--- src/rtl/vector_pkg.sv ---
// vector_pkg: shared definitions for vector_multiplier and its streaming loader.
//   loader_state_t        - loader FSM states (LOAD, FIRE, WAIT, HOLD)
//   DEFAULT_ELEMENT_SIZE  - default element / product / dot-product width
//   DEFAULT_VECTOR_SIZE   - default number of elements per vector
package vector_pkg;

    typedef enum logic [1:0] {
        LOAD = 2'd0,
        FIRE = 2'd1,
        WAIT = 2'd2,
        HOLD = 2'd3
    } loader_state_t;

    localparam int DEFAULT_ELEMENT_SIZE = 16;
    localparam int DEFAULT_VECTOR_SIZE  = 20;

endpackage

--- src/rtl/vector_pair_loader_check.sv ---
// vector_pair_loader_check: reference dot-product accumulator and comparator.
//   clk, rst      - clock, asynchronous active-high reset
//   clear         - restart the accumulator for the next vector pair
//   add_en        - accept in_a*in_b into the running sum
//   in_a, in_b    - element pair being loaded
//   capture       - multiplier result is sampled this cycle
//   dot_product   - multiplier result to compare against
//   mismatch      - result of the most recent comparison
//   error_count   - saturating count of mismatching captures
module vector_pair_loader_check #(
    parameter int ELEMENT_SIZE = 16
) (
    input  logic                    clk,
    input  logic                    rst,
    input  logic                    clear,
    input  logic                    add_en,
    input  logic [ELEMENT_SIZE-1:0] in_a,
    input  logic [ELEMENT_SIZE-1:0] in_b,
    input  logic                    capture,
    input  logic [ELEMENT_SIZE-1:0] dot_product,
    output logic                    mismatch,
    output logic [15:0]             error_count
);

    logic [ELEMENT_SIZE-1:0] acc;
    logic [ELEMENT_SIZE-1:0] product;

    // Products and the sum both wrap at the element width, like the multiplier.
    assign product = ELEMENT_SIZE'(in_a * in_b);

    always_ff @(posedge clk or posedge rst) begin
        if (rst) begin
            acc         <= '0;
            mismatch    <= 1'b0;
            error_count <= '0;
        end else begin
            if (clear)
                acc <= '0;
            else if (add_en)
                acc <= acc + product;
            if (capture) begin
                mismatch <= (acc != dot_product);
                if (acc != dot_product && error_count != 16'hFFFF)
                    error_count <= error_count + 16'd1;
            end
        end
    end

endmodule

--- src/rtl/vector_pair_loader.sv ---
// vector_pair_loader: streams element pairs into packed operand buses for
// vector_multiplier, triggers it, waits, and returns the dot product on a
// valid/ready output.
//   clk, rst                   - clock, asynchronous active-high reset
//   in_valid/in_ready/in_a/in_b - element pair input handshake
//   mul_trigger                - one-cycle start pulse to the multiplier
//   mul_vector_a/mul_vector_b  - packed operand buses (element 0 in LSBs)
//   mul_dot_product            - multiplier result
//   out_valid/out_ready        - result output handshake
//   out_dot_product            - captured dot product
//   out_pair_count             - completed pairs, modulo 2^16
//   out_mismatch, error_count  - self-check results
// Optional self-check: define VECTOR_PAIR_LOADER_CHECK_EN; otherwise
// out_mismatch and error_count are tied to zero.
module vector_pair_loader
    import vector_pkg::*;
#(
    parameter int ELEMENT_SIZE = DEFAULT_ELEMENT_SIZE,
    parameter int VECTOR_SIZE  = DEFAULT_VECTOR_SIZE,
    parameter int RESULT_WAIT  = 1
) (
    input  logic                                clk,
    input  logic                                rst,
    input  logic                                in_valid,
    output logic                                in_ready,
    input  logic [ELEMENT_SIZE-1:0]             in_a,
    input  logic [ELEMENT_SIZE-1:0]             in_b,
    output logic                                mul_trigger,
    output logic [ELEMENT_SIZE*VECTOR_SIZE-1:0] mul_vector_a,
    output logic [ELEMENT_SIZE*VECTOR_SIZE-1:0] mul_vector_b,
    input  logic [ELEMENT_SIZE-1:0]             mul_dot_product,
    output logic                                out_valid,
    input  logic                                out_ready,
    output logic [ELEMENT_SIZE-1:0]             out_dot_product,
    output logic [15:0]                         out_pair_count,
    output logic                                out_mismatch,
    output logic [15:0]                         error_count
);

    localparam int IDX_W  = (VECTOR_SIZE > 1) ? $clog2(VECTOR_SIZE) : 1;
    localparam int WAIT_W = (RESULT_WAIT > 1) ? $clog2(RESULT_WAIT) : 1;
    localparam logic [IDX_W-1:0]  LAST_IDX  = IDX_W'(VECTOR_SIZE - 1);
    localparam logic [WAIT_W-1:0] WAIT_LOAD = WAIT_W'(RESULT_WAIT - 1);

    loader_state_t     state, next_state;
    logic [IDX_W-1:0]  elem_idx;
    logic [WAIT_W-1:0] wait_cnt;
    logic              in_hs;
    logic              capture;
    logic              out_hs;

    assign in_hs   = in_valid && in_ready;
    assign capture = (state == WAIT) && (wait_cnt == '0);
    assign out_hs  = out_valid && out_ready;

    always_ff @(posedge clk or posedge rst) begin
        if (rst)
            state <= LOAD;
        else
            state <= next_state;
    end

    // Handshake outputs decode registered state only, so out_ready never
    // reaches in_ready combinationally.
    always_comb begin
        next_state  = state;
        in_ready    = (state == LOAD);
        mul_trigger = (state == FIRE);
        out_valid   = (state == HOLD);
        case (state)
            LOAD:    if (in_valid && elem_idx == LAST_IDX) next_state = FIRE;
            FIRE:    next_state = WAIT;
            WAIT:    if (wait_cnt == '0) next_state = HOLD;
            HOLD:    if (out_ready) next_state = LOAD;
            default: next_state = LOAD;
        endcase
    end

    always_ff @(posedge clk or posedge rst) begin
        if (rst) begin
            elem_idx        <= '0;
            wait_cnt        <= '0;
            mul_vector_a    <= '0;
            mul_vector_b    <= '0;
            out_dot_product <= '0;
            out_pair_count  <= '0;
        end else begin
            if (in_hs) begin
                mul_vector_a[elem_idx*ELEMENT_SIZE +: ELEMENT_SIZE] <= in_a;
                mul_vector_b[elem_idx*ELEMENT_SIZE +: ELEMENT_SIZE] <= in_b;
                elem_idx <= (elem_idx == LAST_IDX) ? '0 : elem_idx + 1'b1;
            end
            if (state == FIRE)
                wait_cnt <= WAIT_LOAD;
            else if (state == WAIT && wait_cnt != '0)
                wait_cnt <= wait_cnt - 1'b1;
            if (capture)
                out_dot_product <= mul_dot_product;
            if (out_hs)
                out_pair_count <= out_pair_count + 16'd1;
        end
    end

`ifdef VECTOR_PAIR_LOADER_CHECK_EN
    // The accumulator restarts on the return to LOAD, after its value has
    // been compared at capture.
    vector_pair_loader_check #(
        .ELEMENT_SIZE(ELEMENT_SIZE)
    ) u_check (
        .clk        (clk),
        .rst        (rst),
        .clear      (out_hs),
        .add_en     (in_hs),
        .in_a       (in_a),
        .in_b       (in_b),
        .capture    (capture),
        .dot_product(mul_dot_product),
        .mismatch   (out_mismatch),
        .error_count(error_count)
    );
`else
    assign out_mismatch = 1'b0;
    assign error_count  = '0;
`endif

endmodule

--- config.mk ---
export PLATFORM = ihp-sg13g2
export DESIGN_NAME = vector_pair_loader
export DESIGN_NICKNAME = d
export VERILOG_FILES = /design/src/rtl/vector_pkg.sv /design/src/rtl/vector_pair_loader_check.sv /design/src/rtl/vector_pair_loader.sv
export SDC_FILE = /design/constraint.sdc
export NUM_CORES = 1
export LEC_CHECK = 0
export ABC_AREA = 0
export BUFFER_PORTS_ARGS = -buffer_cell sg13g2_buf_2
export CAP_MARGIN = 25
export CELL_PAD_IN_SITES_DETAIL_PLACEMENT = 1
export CELL_PAD_IN_SITES_GLOBAL_PLACEMENT = 2
export CORE_UTILIZATION = 41
export CTS_BUF_LIST = sg13g2_buf_8
export CTS_CLUSTER_DIAMETER = 150
export DETAILED_ROUTE_END_ITERATION = 10
export GPL_ROUTABILITY_DRIVEN = 0
export GPL_TIMING_DRIVEN = 0
export PLACE_DENSITY = 0.95
export SETUP_SLACK_MARGIN = 0.02
export SYNTH_ARGS = -nofsm -noshare
export SYNTH_HDL_FRONTEND = slang
export SYNTH_SLANG_ARGS = --single-unit
export TNS_END_PERCENT = 30
--- constraint.sdc ---
create_clock -name clk -period 30 [get_ports clk]
set_input_delay 7.5 -clock clk [delete_from_list [all_inputs] [get_ports clk]]
set_output_delay 7.5 -clock clk [all_outputs]
set_load 0.01 [all_outputs]
==> results of run 1 <==
[critical path, stage by stage]
cell and delay, ps:
buf_2 70, inv_1 160, buf_1 210, buf_1 200
buf_1 190, buf_1 240, buf_1 270, buf_1 290
[synth_stat cells]
library cell / number / share of area
dfrbpq_1: 680 / 0.66
mux2_1: 365 / 0.13
nand2_1: 361 / 0.052
o21ai_1: 294 / 0.053
buf_4: 91 / 0.026
buf_2: 74 / 0.013
buf_1: 62 / 0.0090
and2_1: 40 / 0.0072
buf_8: 17 / 0.0080
xnor2_1: 17 / 0.0049
buf_16: 16 / 0.014
nand3_1: 15 / 0.0027
nand4_1: 12 / 0.0026
inv_1: 7 / 0.00076
nor2b_1: 7 / 0.0013
nor2_1: 6 / 0.00087
or4_1: 4 / 0.0012
a21oi_1: 3 / 0.00054
nand2b_1: 3 / 0.00054
or2_1: 3 / 0.00054
nor2_2: 2 / 0.00043
nor3_1: 2 / 0.00036
nor3_2: 2 / 0.00065
xor2_1: 2 / 0.00058
and3_1: 1 / 0.00025
and4_1: 1 / 0.00029
inv_2: 1 / 0.00014
nand2b_2: 1 / 0.00029
nand3b_1: 1 / 0.00025
nor2b_2: 1 / 0.00025
nor4_1: 1 / 0.00022
nor4_2: 1 / 0.00043
tielo: 1 / 0.00014
[cell type report]
type	count	area [sq um]	area share
Sequential cell	680	33300	0.545
Multi-Input combinational cell	1145	13200	0.217
Timing Repair Buffer	950	8150	0.133
Buffer	260	3570	0.0584
Clock buffer	113	2670	0.0436
Tie cell	17	123	0.00202
Inverter	8	45.4	0.000742
[where the power goes]
group / total [mW] / internal, mW / switching (mW)
clock network: 0.512 / 0.277 / 0.232
registers: 1.52 / 1.45 / 0.0662
logic: 0.444 / 0.193 / 0.250
total: 2.47 / 1.92 / 0.549
[worst max-delay path by stage]
stage | startpoint | endpoint | slack (ps) | cells after the start
after global routing | rst | mul_vector_b[38] | 20990 | 8
after detailed placement | rst | mul_vector_b[38] | 20640 | 8
after CTS | rst | mul_vector_b[38] | 21080 | 8
after floorplan | rst | elem_idx[0] | 10890 | 1
final | rst | mul_vector_a[101] | 21080 | 8
after global placement | rst | mul_vector_b[262] | 7220 | 2
[through the flow]
stage / utilization / cell area, sq um / worst slack, ps
floorplan: - / 50300 / 10890
global placement: 0.466 / 56600 / 7220
detailed placement: 0.481 / 58400 / 20640
CTS: 0.503 / 61100 / 21080
global route: 0.503 / 61100 / 20990
finish: 0.503 / 61100 / 21080
[state kept, by name (all words and copies together), names as in the netlist]
name / count
mul_vector_a: 320
mul_vector_b: 320
out_dot_product: 16
out_pair_count: 16
elem_idx: 5
state: 2
wait_cnt: 1
[cells by family (layout without fill, tap and decap cells)]
group	count (synthesis)	after routing	share of synthesized area
xor+xnor	19	19	0.00550
other cells	1	17	0.000145
simple gates	464	464	0.0726
mux	365	365	0.132
compound gates	297	297	0.0537
buf+inv	268	1331	0.0720
flops	680	680	0.664
[per-layer routing]
| metal | GRT usage | up-vias | wire [microns] | part of all wire |
|---|---|---|---|---|
| Metal1 | - | 9690 | - | - |
| Metal2 | 0.327 | 10800 | 82900 | 0.52 |
| Metal3 | 0.225 | 468 | 73600 | 0.46 |
| Metal4 | 0.00497 | 12 | 4330 | 0.027 |
| Metal5 | 0 | - | 88 | 0.00055 |
==> impl_metrics.env, run 1 <==
export IMPL_status="finished, violations left"
export IMPL_violations="max-fanout violations"
export IMPL_cts_setup_buffers=0
export IMPL_worstSetupPathType="in2async"
export IMPL_initial_utilization=0.413
export IMPL_fin_worst_skew_ps=14.5
export IMPL_yosys_warnings=1
export IMPL_avgRoutedWirePerCell_microns=50.7
export IMPL_fin_crit_sh=0.297
export IMPL_synth_avg_cell_area_sq_um=24.0
export IMPL_synth_area_sq_um=50200
export IMPL_power_density_nw_per_um2=40.4
export IMPL_instances_no_fill=3173
export IMPL_worstPathRequired_ps=30200
export IMPL_cts_hold_buf=0
export IMPL_p_leak_nw=3950
export IMPL_cts_resized=0
export IMPL_drt_pass1_iterations=4
export IMPL_arrival_ps=9130
export IMPL_die_w_microns=385
export IMPL_antenna_cells=0
export IMPL_setup_violations=0
export IMPL_hpwl_microns=130000
export IMPL_netlist_instances=2094
export IMPL_fmax_ghz=0.112
export IMPL_fin_crit_ps=8920
export IMPL_grt_max_degree=17
export IMPL_viasPerCell=6.62
export IMPL_dieHeight_microns=385
export IMPL_clockRootBuffer="buf_8"
export IMPL_cap_violations=0
export IMPL_cts_clk_slew_worst_paths_ps=30
export IMPL_most_common_layout_cells="768 x buf_2, 680 x dfrbpq_1, 365 x mux2_1"
export IMPL_hold_viol_final=0
export IMPL_holdCritStartpoint="mul_vector_a[283]"
export IMPL_timing_rr_end="mul_vector_b[56]"
export IMPL_vias=21000
export IMPL_placed_cells=3060
export IMPL_port_buffers=694
export IMPL_worstHoldPathCells=2
export IMPL_r2r_slack_ps=27690
export IMPL_clock_path_buffers=3
export IMPL_drt_total_wl_microns=161000
export IMPL_hold_path_class="reg2reg"
export IMPL_nets=3216
export IMPL_synth_cell_types=33
export IMPL_antenna_found_initial=0
export IMPL_rows=92
export IMPL_final_common_cell="buf_2"
export IMPL_design_portCount=744
export IMPL_yosysSeqAreaShare=0.664
export IMPL_ff2ff_path_depth=13
export IMPL_drt_iter0_drc=1412
export IMPL_relSlewSlack=0.819
export IMPL_r2r_start="elem_idx[4]"
export IMPL_finalPower_mw=2.47
export IMPL_htreeDepth=4
export IMPL_min_to="mul_vector_a[283]"
export IMPL_cts_sinks=680
export IMPL_crit_path_start_kind="primary input"
export IMPL_grt_pass1_vias=22000
export IMPL_synth_seq_cells=680
export IMPL_ant_nets=0
export IMPL_drive_gt1_frac=0.319
export IMPL_worst_pin_slew_ps=455
export IMPL_grt_pass1_wl_microns=219000
export IMPL_dieArea_sq_um=148000
export IMPL_nWellTaps=0
export IMPL_grt_overflow=0
export IMPL_clk_latency_ps=400
export IMPL_rsz0062_at_grt="no"
export IMPL_coreArea_sq_um=122000
export IMPL_finalSetupTns_ps=0
export IMPL_drv_fanout=1
export IMPL_crit_path_end_kind="asynchronous set/reset pin"
export IMPL_timing_critical_path_fanout_max=8
export IMPL_remaining_drc_errors=0
export IMPL_track_usage=0.137
export IMPL_peakVddDrop_mv=0.842
export IMPL_drv_slew=0
export IMPL_syn2layout_area_growth_pct=21.8
export IMPL_cts_buffers=102
export IMPL_fillers=7506
export IMPL_cts_tree="done"
export IMPL_whs_ps=284
Note: power is estimated with default switching activity, not from simulation.
==> run 2: changes to the inputs <==
--- a/config.mk
+++ b/config.mk
@@ -5,18 +5,18 @@
 export SDC_FILE = /design/constraint.sdc
 export NUM_CORES = 1
 export LEC_CHECK = 0
-export ABC_AREA = 0
+export ABC_AREA = 1
 export BUFFER_PORTS_ARGS = -buffer_cell sg13g2_buf_2
 export CAP_MARGIN = 25
 export CELL_PAD_IN_SITES_DETAIL_PLACEMENT = 1
 export CELL_PAD_IN_SITES_GLOBAL_PLACEMENT = 2
-export CORE_UTILIZATION = 41
+export CORE_UTILIZATION = 37
 export CTS_BUF_LIST = sg13g2_buf_8
 export CTS_CLUSTER_DIAMETER = 150
 export DETAILED_ROUTE_END_ITERATION = 10
 export GPL_ROUTABILITY_DRIVEN = 0
 export GPL_TIMING_DRIVEN = 0
-export PLACE_DENSITY = 0.95
+export PLACE_DENSITY = 0.93
 export SETUP_SLACK_MARGIN = 0.02
 export SYNTH_ARGS = -nofsm -noshare
 export SYNTH_HDL_FRONTEND = slang
==> constraint.sdc (replaced) <==
create_clock -name clk -period 9.2 [get_ports clk]
set_input_delay 2.3 -clock clk [delete_from_list [all_inputs] [get_ports clk]]
set_output_delay 2.3 -clock clk [all_outputs]
set_load 0.01 [all_outputs]
==> run 2 against run 1 <==
  * The flow still finishes with violations (max-fanout violations)
  * Clock power rose to 3.3 times the previous value
  * Sequential power increased to 4.0 times the previous value
  * Global-route usage down 0.16 points
  * Utilization decreased by 4.3 points
  * Die area rose by 8.2%
  * Synthesized area is 1.6% lower
  * Routed wire length grew 6.7%
  * Flip-flop and latch count is the same
  * Register-to-register slack worse by 21000 ps
  * Clock skew up 3.5 ps
  * Cell area shrank 0.34%
  * Largest cell class unchanged
  * Highest routed layer unchanged
  * Critical endpoint is now mul_vector_a[253]
  * Clock-buffer cell count is the same
==> impl_metrics.env, run 2 <==
export IMPL_status="finished, violations left"
export IMPL_netlist_instances=2516
export IMPL_fin_crit_ps=3810
export IMPL_die_w_microns=400
export IMPL_peakVddDrop_mv=4.19
export IMPL_drt_iter0_drc=1680
export IMPL_cts_sinks=680
export IMPL_yosys_area_top_type_share=0.675
export IMPL_synth_most_common_cell="dfrbpq_1"
export IMPL_instances_no_fill=3670
export IMPL_crit_path_start_kind="primary input"
export IMPL_ys_flop_type="dfrbpq_1"
export IMPL_final_common_cell="buf_2"
export IMPL_hold_viol_final=0
export IMPL_viasPerCell=6.50
export IMPL_design_area_sq_um=60900
export IMPL_syn2layout_area_growth_pct=23.4
export IMPL_drt_total_wl_microns=172000
export IMPL_violations="max-fanout violations"
export IMPL_grt_pass1_vias=24600
export IMPL_cts_hold_buf=0
export IMPL_antenna_cells=0
export IMPL_place_area_sq_um=58200
export IMPL_placed_cells=3557
export IMPL_design_portCount=744
export IMPL_drive_gt1_frac=0.292
export IMPL_hpwl_microns=140000
export IMPL_synthXorXnorAreaFrac=0.00323
export IMPL_cts_clk_slew_worst_paths_ps=30
export IMPL_p_comb_frac=0.254
export IMPL_ff2ff_path_depth=13
export IMPL_synth_compound_area_frac=0.118
export IMPL_setup_violations=0
export IMPL_antenna_found_initial=0
export IMPL_synth_avg_cell_area_sq_um=19.6
export IMPL_clk_latency_ps=400
export IMPL_clockRootBuffer="buf_8"
export IMPL_holdCritStartpoint="mul_vector_a[13]"
export IMPL_synth_common_cells="680 x dfrbpq_1, 550 x o21ai_1, 460 x nand2_1"
export IMPL_nets=3713
export IMPL_rows=96
export IMPL_rsz0062_at_grt="no"
export IMPL_synth_cell_types=27
export IMPL_p_sw_mw=2.82
export IMPL_track_usage=0.135
export IMPL_timing_critical_path_fanout_max=8
export IMPL_power_density_nw_per_um2=171
export IMPL_grt_pass1_wl_microns=235000
export IMPL_synth_comb_area_leader="simple AND/OR/NAND/NOR gates"
export IMPL_fin_crit_sh=0.414
export IMPL_dp_slack_ps=4980
export IMPL_timing_rr_end="mul_vector_a[124]"
export IMPL_grt_overflow=0
export IMPL_p_leak_nw=4520
export IMPL_coreArea_sq_um=132000
export IMPL_most_common_layout_cells="812 x buf_2, 680 x dfrbpq_1, 550 x o21ai_1"
export IMPL_nWellTaps=0
export IMPL_grt_max_degree=17
export IMPL_p_int_mw=7.60
export IMPL_dr_wl_metal4_microns=6240
export IMPL_vias=23900
export IMPL_yosysSeqAreaShare=0.675
export IMPL_fmax_ghz=0.262
export IMPL_yosys_area_share_simple=0.121
export IMPL_worstSetupPathType="in2async"
export IMPL_sw_frac_of_total=0.270
export IMPL_port_buffers=726
export IMPL_relSlewSlack=0.763
export IMPL_yosys_area_top_type="dfrbpq_1"
export IMPL_cts_setup_buffers=0
export IMPL_synth_area_sq_um=49400
export IMPL_cts_buffers=102
export IMPL_ant_nets=0
export IMPL_clock_path_buffers=3
export IMPL_cts_resized=0
export IMPL_avgRoutedWirePerCell_microns=46.8
export IMPL_initial_utilization=0.373
export IMPL_wl_metal3_microns=77900
export IMPL_htreeDepth=4
export IMPL_fin_worst_skew_ps=17.9
export IMPL_yosys_warnings=1
export IMPL_r2r_start="elem_idx[0]"
export IMPL_dieHeight_microns=400
export IMPL_fillers=8829
export IMPL_crit_path_end_kind="asynchronous set/reset pin"
export IMPL_metal2_length_microns=87500
export IMPL_r2r_slack_ps=6830
export IMPL_synth_seq_cells=680
export IMPL_cap_violations=0
export IMPL_remaining_drc_errors=0
export IMPL_whs_ps=288
export IMPL_arrival_ps=4020
export IMPL_hold_path_class="reg2reg"
export IMPL_worst_pin_slew_ps=594
export IMPL_worstPathRequired_ps=9400
export IMPL_power_frac_clock=0.162
export IMPL_drt_pass1_iterations=5
export IMPL_synthMuxAreaShare=0.00919
export IMPL_dieArea_sq_um=160000
export IMPL_min_to="mul_vector_a[13]"
export IMPL_setup_ws_ps=5390
export IMPL_reg_largest_list="mul_vector_a: 320 flops, mul_vector_b: 320 flops"
export IMPL_finalPower_mw=10.4
export IMPL_cts_tree="done"
export IMPL_synth_area_top_cells="dfrbpq_1 67%, o21ai_1 10%, nand2_1 6.8%"
export IMPL_drv_slew=0
export IMPL_worstHoldPathCells=2
export IMPL_drv_fanout=1
export IMPL_pwr_share_seq=0.584
## run 2: final cells by class
cell class / instances / area [sq um] / area share
Clock buffer: 113 / 2670 / 0.0438
Inverter: 182 / 1050 / 0.0173
Sequential cell: 680 / 33300 / 0.547
Buffer: 216 / 2600 / 0.0428
Multi-Input combinational cell: 1437 / 12400 / 0.203
Tie cell: 17 / 123 / 0.00203
Timing Repair Buffer: 1025 / 8760 / 0.144
## run 2: cell families (layout without fill, tap and decap cells)
kind of cell | after synthesis | count (layout)
XOR/XNOR | 11 | 11
flip-flops | 680 | 680
AO/OA/AOI/OAI | 641 | 641
buffers and inverters | 398 | 1536
AND/OR/NAND/NOR | 760 | 760
other | 1 | 17
multiplexers | 25 | 25
## run 2: worst max path at each step
stage	start	endpoint	slack (ps)
floorplan	rst	elem_idx[0]	970
global placement	rst	mul_vector_b[213]	-1990
detailed placement	rst	mul_vector_b[186]	4980
CTS	rst	mul_vector_b[194]	5420
global route	in_valid	mul_vector_a[111]	5330
finish	rst	mul_vector_a[253]	5390
## run 2: through the flow
stage               setup TNS, ps  utilization
global placement         -1024520        0.424
finish                          0        0.460
global route                    0        0.460
CTS                             0        0.460
floorplan                       0            -
detailed placement              0        0.440
## run 2: power groups by stage
stage	logic, mW	clock network (mW)	registers, mW
detailed placement	2.64	0	6.11
finish	2.65	1.69	6.09
floorplan	0.813	0	6.35
global placement	2.50	0	6.20
global route	2.84	1.78	6.16
CTS	2.64	1.67	6.08
## run 2: metal layers
| metal | share of wire | track usage |
|---|---|---|
| Metal2 | 0.51 | 0.326 |
| Metal4 | 0.036 | 0.00350 |
| Metal3 | 0.45 | 0.221 |
| Metal5 | 0.0010 | 0 |
## run 2: worst max-delay path: stages
cell	delay (ps)
buf_2	60
inv_2	20
buf_1	270
buf_1	250
buf_1	240
buf_1	300
buf_1	290
buf_1	290
==> run 3: changes to the inputs <==
--- a/config.mk
+++ b/config.mk
@@ -10,13 +10,13 @@
 export CAP_MARGIN = 25
 export CELL_PAD_IN_SITES_DETAIL_PLACEMENT = 1
 export CELL_PAD_IN_SITES_GLOBAL_PLACEMENT = 2
-export CORE_UTILIZATION = 37
+export CORE_UTILIZATION = 33
 export CTS_BUF_LIST = sg13g2_buf_8
 export CTS_CLUSTER_DIAMETER = 150
 export DETAILED_ROUTE_END_ITERATION = 10
 export GPL_ROUTABILITY_DRIVEN = 0
 export GPL_TIMING_DRIVEN = 0
-export PLACE_DENSITY = 0.93
+export PLACE_DENSITY = 0.88
 export SETUP_SLACK_MARGIN = 0.02
 export SYNTH_ARGS = -nofsm -noshare
 export SYNTH_HDL_FRONTEND = slang
==> constraint.sdc (replaced) <==
create_clock -name clk -period 3.33 [get_ports clk]
set_input_delay 0.8325 -clock clk [delete_from_list [all_inputs] [get_ports clk]]
set_output_delay 0.8325 -clock clk [all_outputs]
set_load 0.01 [all_outputs]
==> run 3 against run 2 <==
  * The run still ends with max-fanout violations unresolved
  * Final cell count is essentially flat
  * Total power rose to 2.8 times the previous value
  * Largest power group unchanged
  * Largest cell class unchanged
  * Flip-flop and latch count unchanged
  * Combinational power grew to 2.8 times the previous value
  * First-iteration DRC count down 4.8%
==> impl_metrics.env, run 3 (synthesis results as in run 2) <==
export IMPL_worst_pin_slew_ps=579
export IMPL_port_buffers=726
export IMPL_htreeDepth=4
export IMPL_slowest_stage="buf_1"
export IMPL_dieHeight_microns=422
export IMPL_p_int_mw=21.0
export IMPL_drt_iter0_drc=1599
export IMPL_setup_violations=0
export IMPL_most_common_layout_cells="812 x buf_2, 680 x dfrbpq_1, 550 x o21ai_1"
export IMPL_hold_path_class="reg2reg"
export IMPL_rsz0062_at_grt="no"
export IMPL_cts_hold_buf=0
export IMPL_crit_path_cell_trace="buf_16 -> nor2_2 -> inv_4 -> nor3_2 -> nand2_2 -> inv_2 -> buf_8 -> buf_1 -> nor2_1 -> inv_2 -> buf_2 -> buf_1 -> o21ai_1"
export IMPL_rows=101
export IMPL_p_leak_nw=5470
export IMPL_cts_setup_buffers=0
export IMPL_antenna_found_initial=1
export IMPL_peakVddDrop_mv=8.43
export IMPL_drv_slew=0
export IMPL_drt_total_wl_microns=174000
export IMPL_grt_overflow=0
export IMPL_die_w_microns=422
export IMPL_vias=23500
export IMPL_remaining_drc_errors=0
export IMPL_violations="max-fanout violations"
export IMPL_nets=3711
export IMPL_hpwl_microns=142000
export IMPL_crit_path_end_kind="register"
export IMPL_coreArea_sq_um=148000
export IMPL_power_density_nw_per_um2=473
export IMPL_clock_path_buffers=3
export IMPL_power_frac_clock=0.162
export IMPL_dieArea_sq_um=178000
export IMPL_cts_buffers=102
export IMPL_arrival_ps=2670
export IMPL_critPathBufInv=8
export IMPL_timing_critical_path_fanout_max=8
export IMPL_initial_utilization=0.335
export IMPL_grt_max_degree=17
export IMPL_cts_sinks=680
export IMPL_whs_ps=288
export IMPL_cts_clk_slew_worst_paths_ps=40
export IMPL_grt_pass1_vias=24200
export IMPL_crit_path_start_kind="register"
export IMPL_relSlewSlack=0.769
export IMPL_final_common_cell="buf_2"
export IMPL_fin_crit_sh=0.721
export IMPL_finalPower_mw=28.8
export IMPL_p_comb_frac=0.255
export IMPL_crit_path_max_incr_delay_ps=350
export IMPL_sw_frac_of_total=0.271
export IMPL_fin_worst_skew_ps=22.0
export IMPL_drive_gt1_frac=0.292
export IMPL_ant_nets=0
export IMPL_pwr_share_seq=0.583
export IMPL_p_sw_mw=7.81
export IMPL_avgRoutedWirePerCell_microns=47.3
export IMPL_antenna_cells=0
export IMPL_worstSetupPathType="reg2reg"
export IMPL_hold_viol_final=0
export IMPL_fmax_ghz=0.416
export IMPL_cpLargestDelayFamily="buffers and inverters"
export IMPL_fin_crit_ps=2400
export IMPL_syn2layout_area_growth_pct=23.4
export IMPL_worstPathRequired_ps=3590
export IMPL_grt_pass1_wl_microns=234000
export IMPL_finalSetupTns_ps=0
export IMPL_design_portCount=744
export IMPL_track_usage=0.123
export IMPL_reg_largest_list="mul_vector_a: 320 flops, mul_vector_b: 320 flops"
export IMPL_cts_tree="done"
export IMPL_drt_pass1_iterations=5
export IMPL_clockRootBuffer="buf_8"
export IMPL_clk_latency_ps=410
export IMPL_cap_violations=0
export IMPL_status="finished, violations left"
export IMPL_cts_resized=0
export IMPL_nWellTaps=0
export IMPL_viasPerCell=6.40
export IMPL_drv_fanout=1
[run 3: cell types whose count changed in the layout (fill, tap and decap cells not counted), sizes merged]
| cell | previous run | this run |
|---|---|---|
| buf | 1354 | 1352 |
[run 3: layer usage]
layer	vias to the layer above	part of all wire	wire [microns]	track usage
Metal5	-	0.00010	18	0
Metal4	4	0.032	5550	0.00325
Metal3	549	0.46	79500	0.202
Metal2	11900	0.51	88600	0.293
Metal1	11000	-	-	-
[run 3: worst paths after layout]
path | start | end | slack (ps) | cells past startpoint
max | elem_idx[0] | mul_vector_b[46] | 930 | 13
min | mul_vector_b[203] | mul_vector_b[203] | 290 | 2
max reg2reg | elem_idx[0] | mul_vector_b[46] | 930 | 13
min reg2reg | mul_vector_b[203] | mul_vector_b[203] | 290 | 2
max in group asynchronous | rst | mul_vector_a[3] | 1210 | 8
min in group asynchronous | rst | mul_vector_b[95] | 1150 | 4
[run 3: power by group through the flow]
stage	combinational, mW	sequential [mW]	clock [mW]
2_1_floorplan	2.25	17.3	0
4_1_cts	7.36	16.8	4.68
3_5_place_dp	7.34	16.8	0
3_3_place_gp	7.00	16.8	0
5_1_grt	7.90	17.0	4.97
6_report	7.36	16.8	4.67
[run 3: layout make-up]
type / count / area (sq um)
inverter: 182 / 1070
sequential: 680 / 33300
fill: 10000 / 86600
multi-input combinational: 1437 / 12400
buffer: 216 / 2600
tie: 17 / 123
timing repair buffer: 1023 / 8740
clock buffer: 113 / 2670
[run 3: per-stage QoR]
stage                     cells  setup WS [ps]   util  cell area [sq um]
after floorplan            2532            812      -              49500
after global placement     3258           -395  0.380              56100
after detailed placement   3555            515  0.395              58200
after CTS                  3668            966  0.413              60900
after global routing       3668            771  0.413              60900
final                      3668            929  0.413              60900
[run 3: worst register-to-register path, delay by kind of cell (launching register included)]
family | cells | stage delay (ps)
buffers and inverters | 8 | 1430
and+or+nand+nor | 4 | 470
DFF | 1 | 200
AOI/OAI and AO/OA | 1 | 150
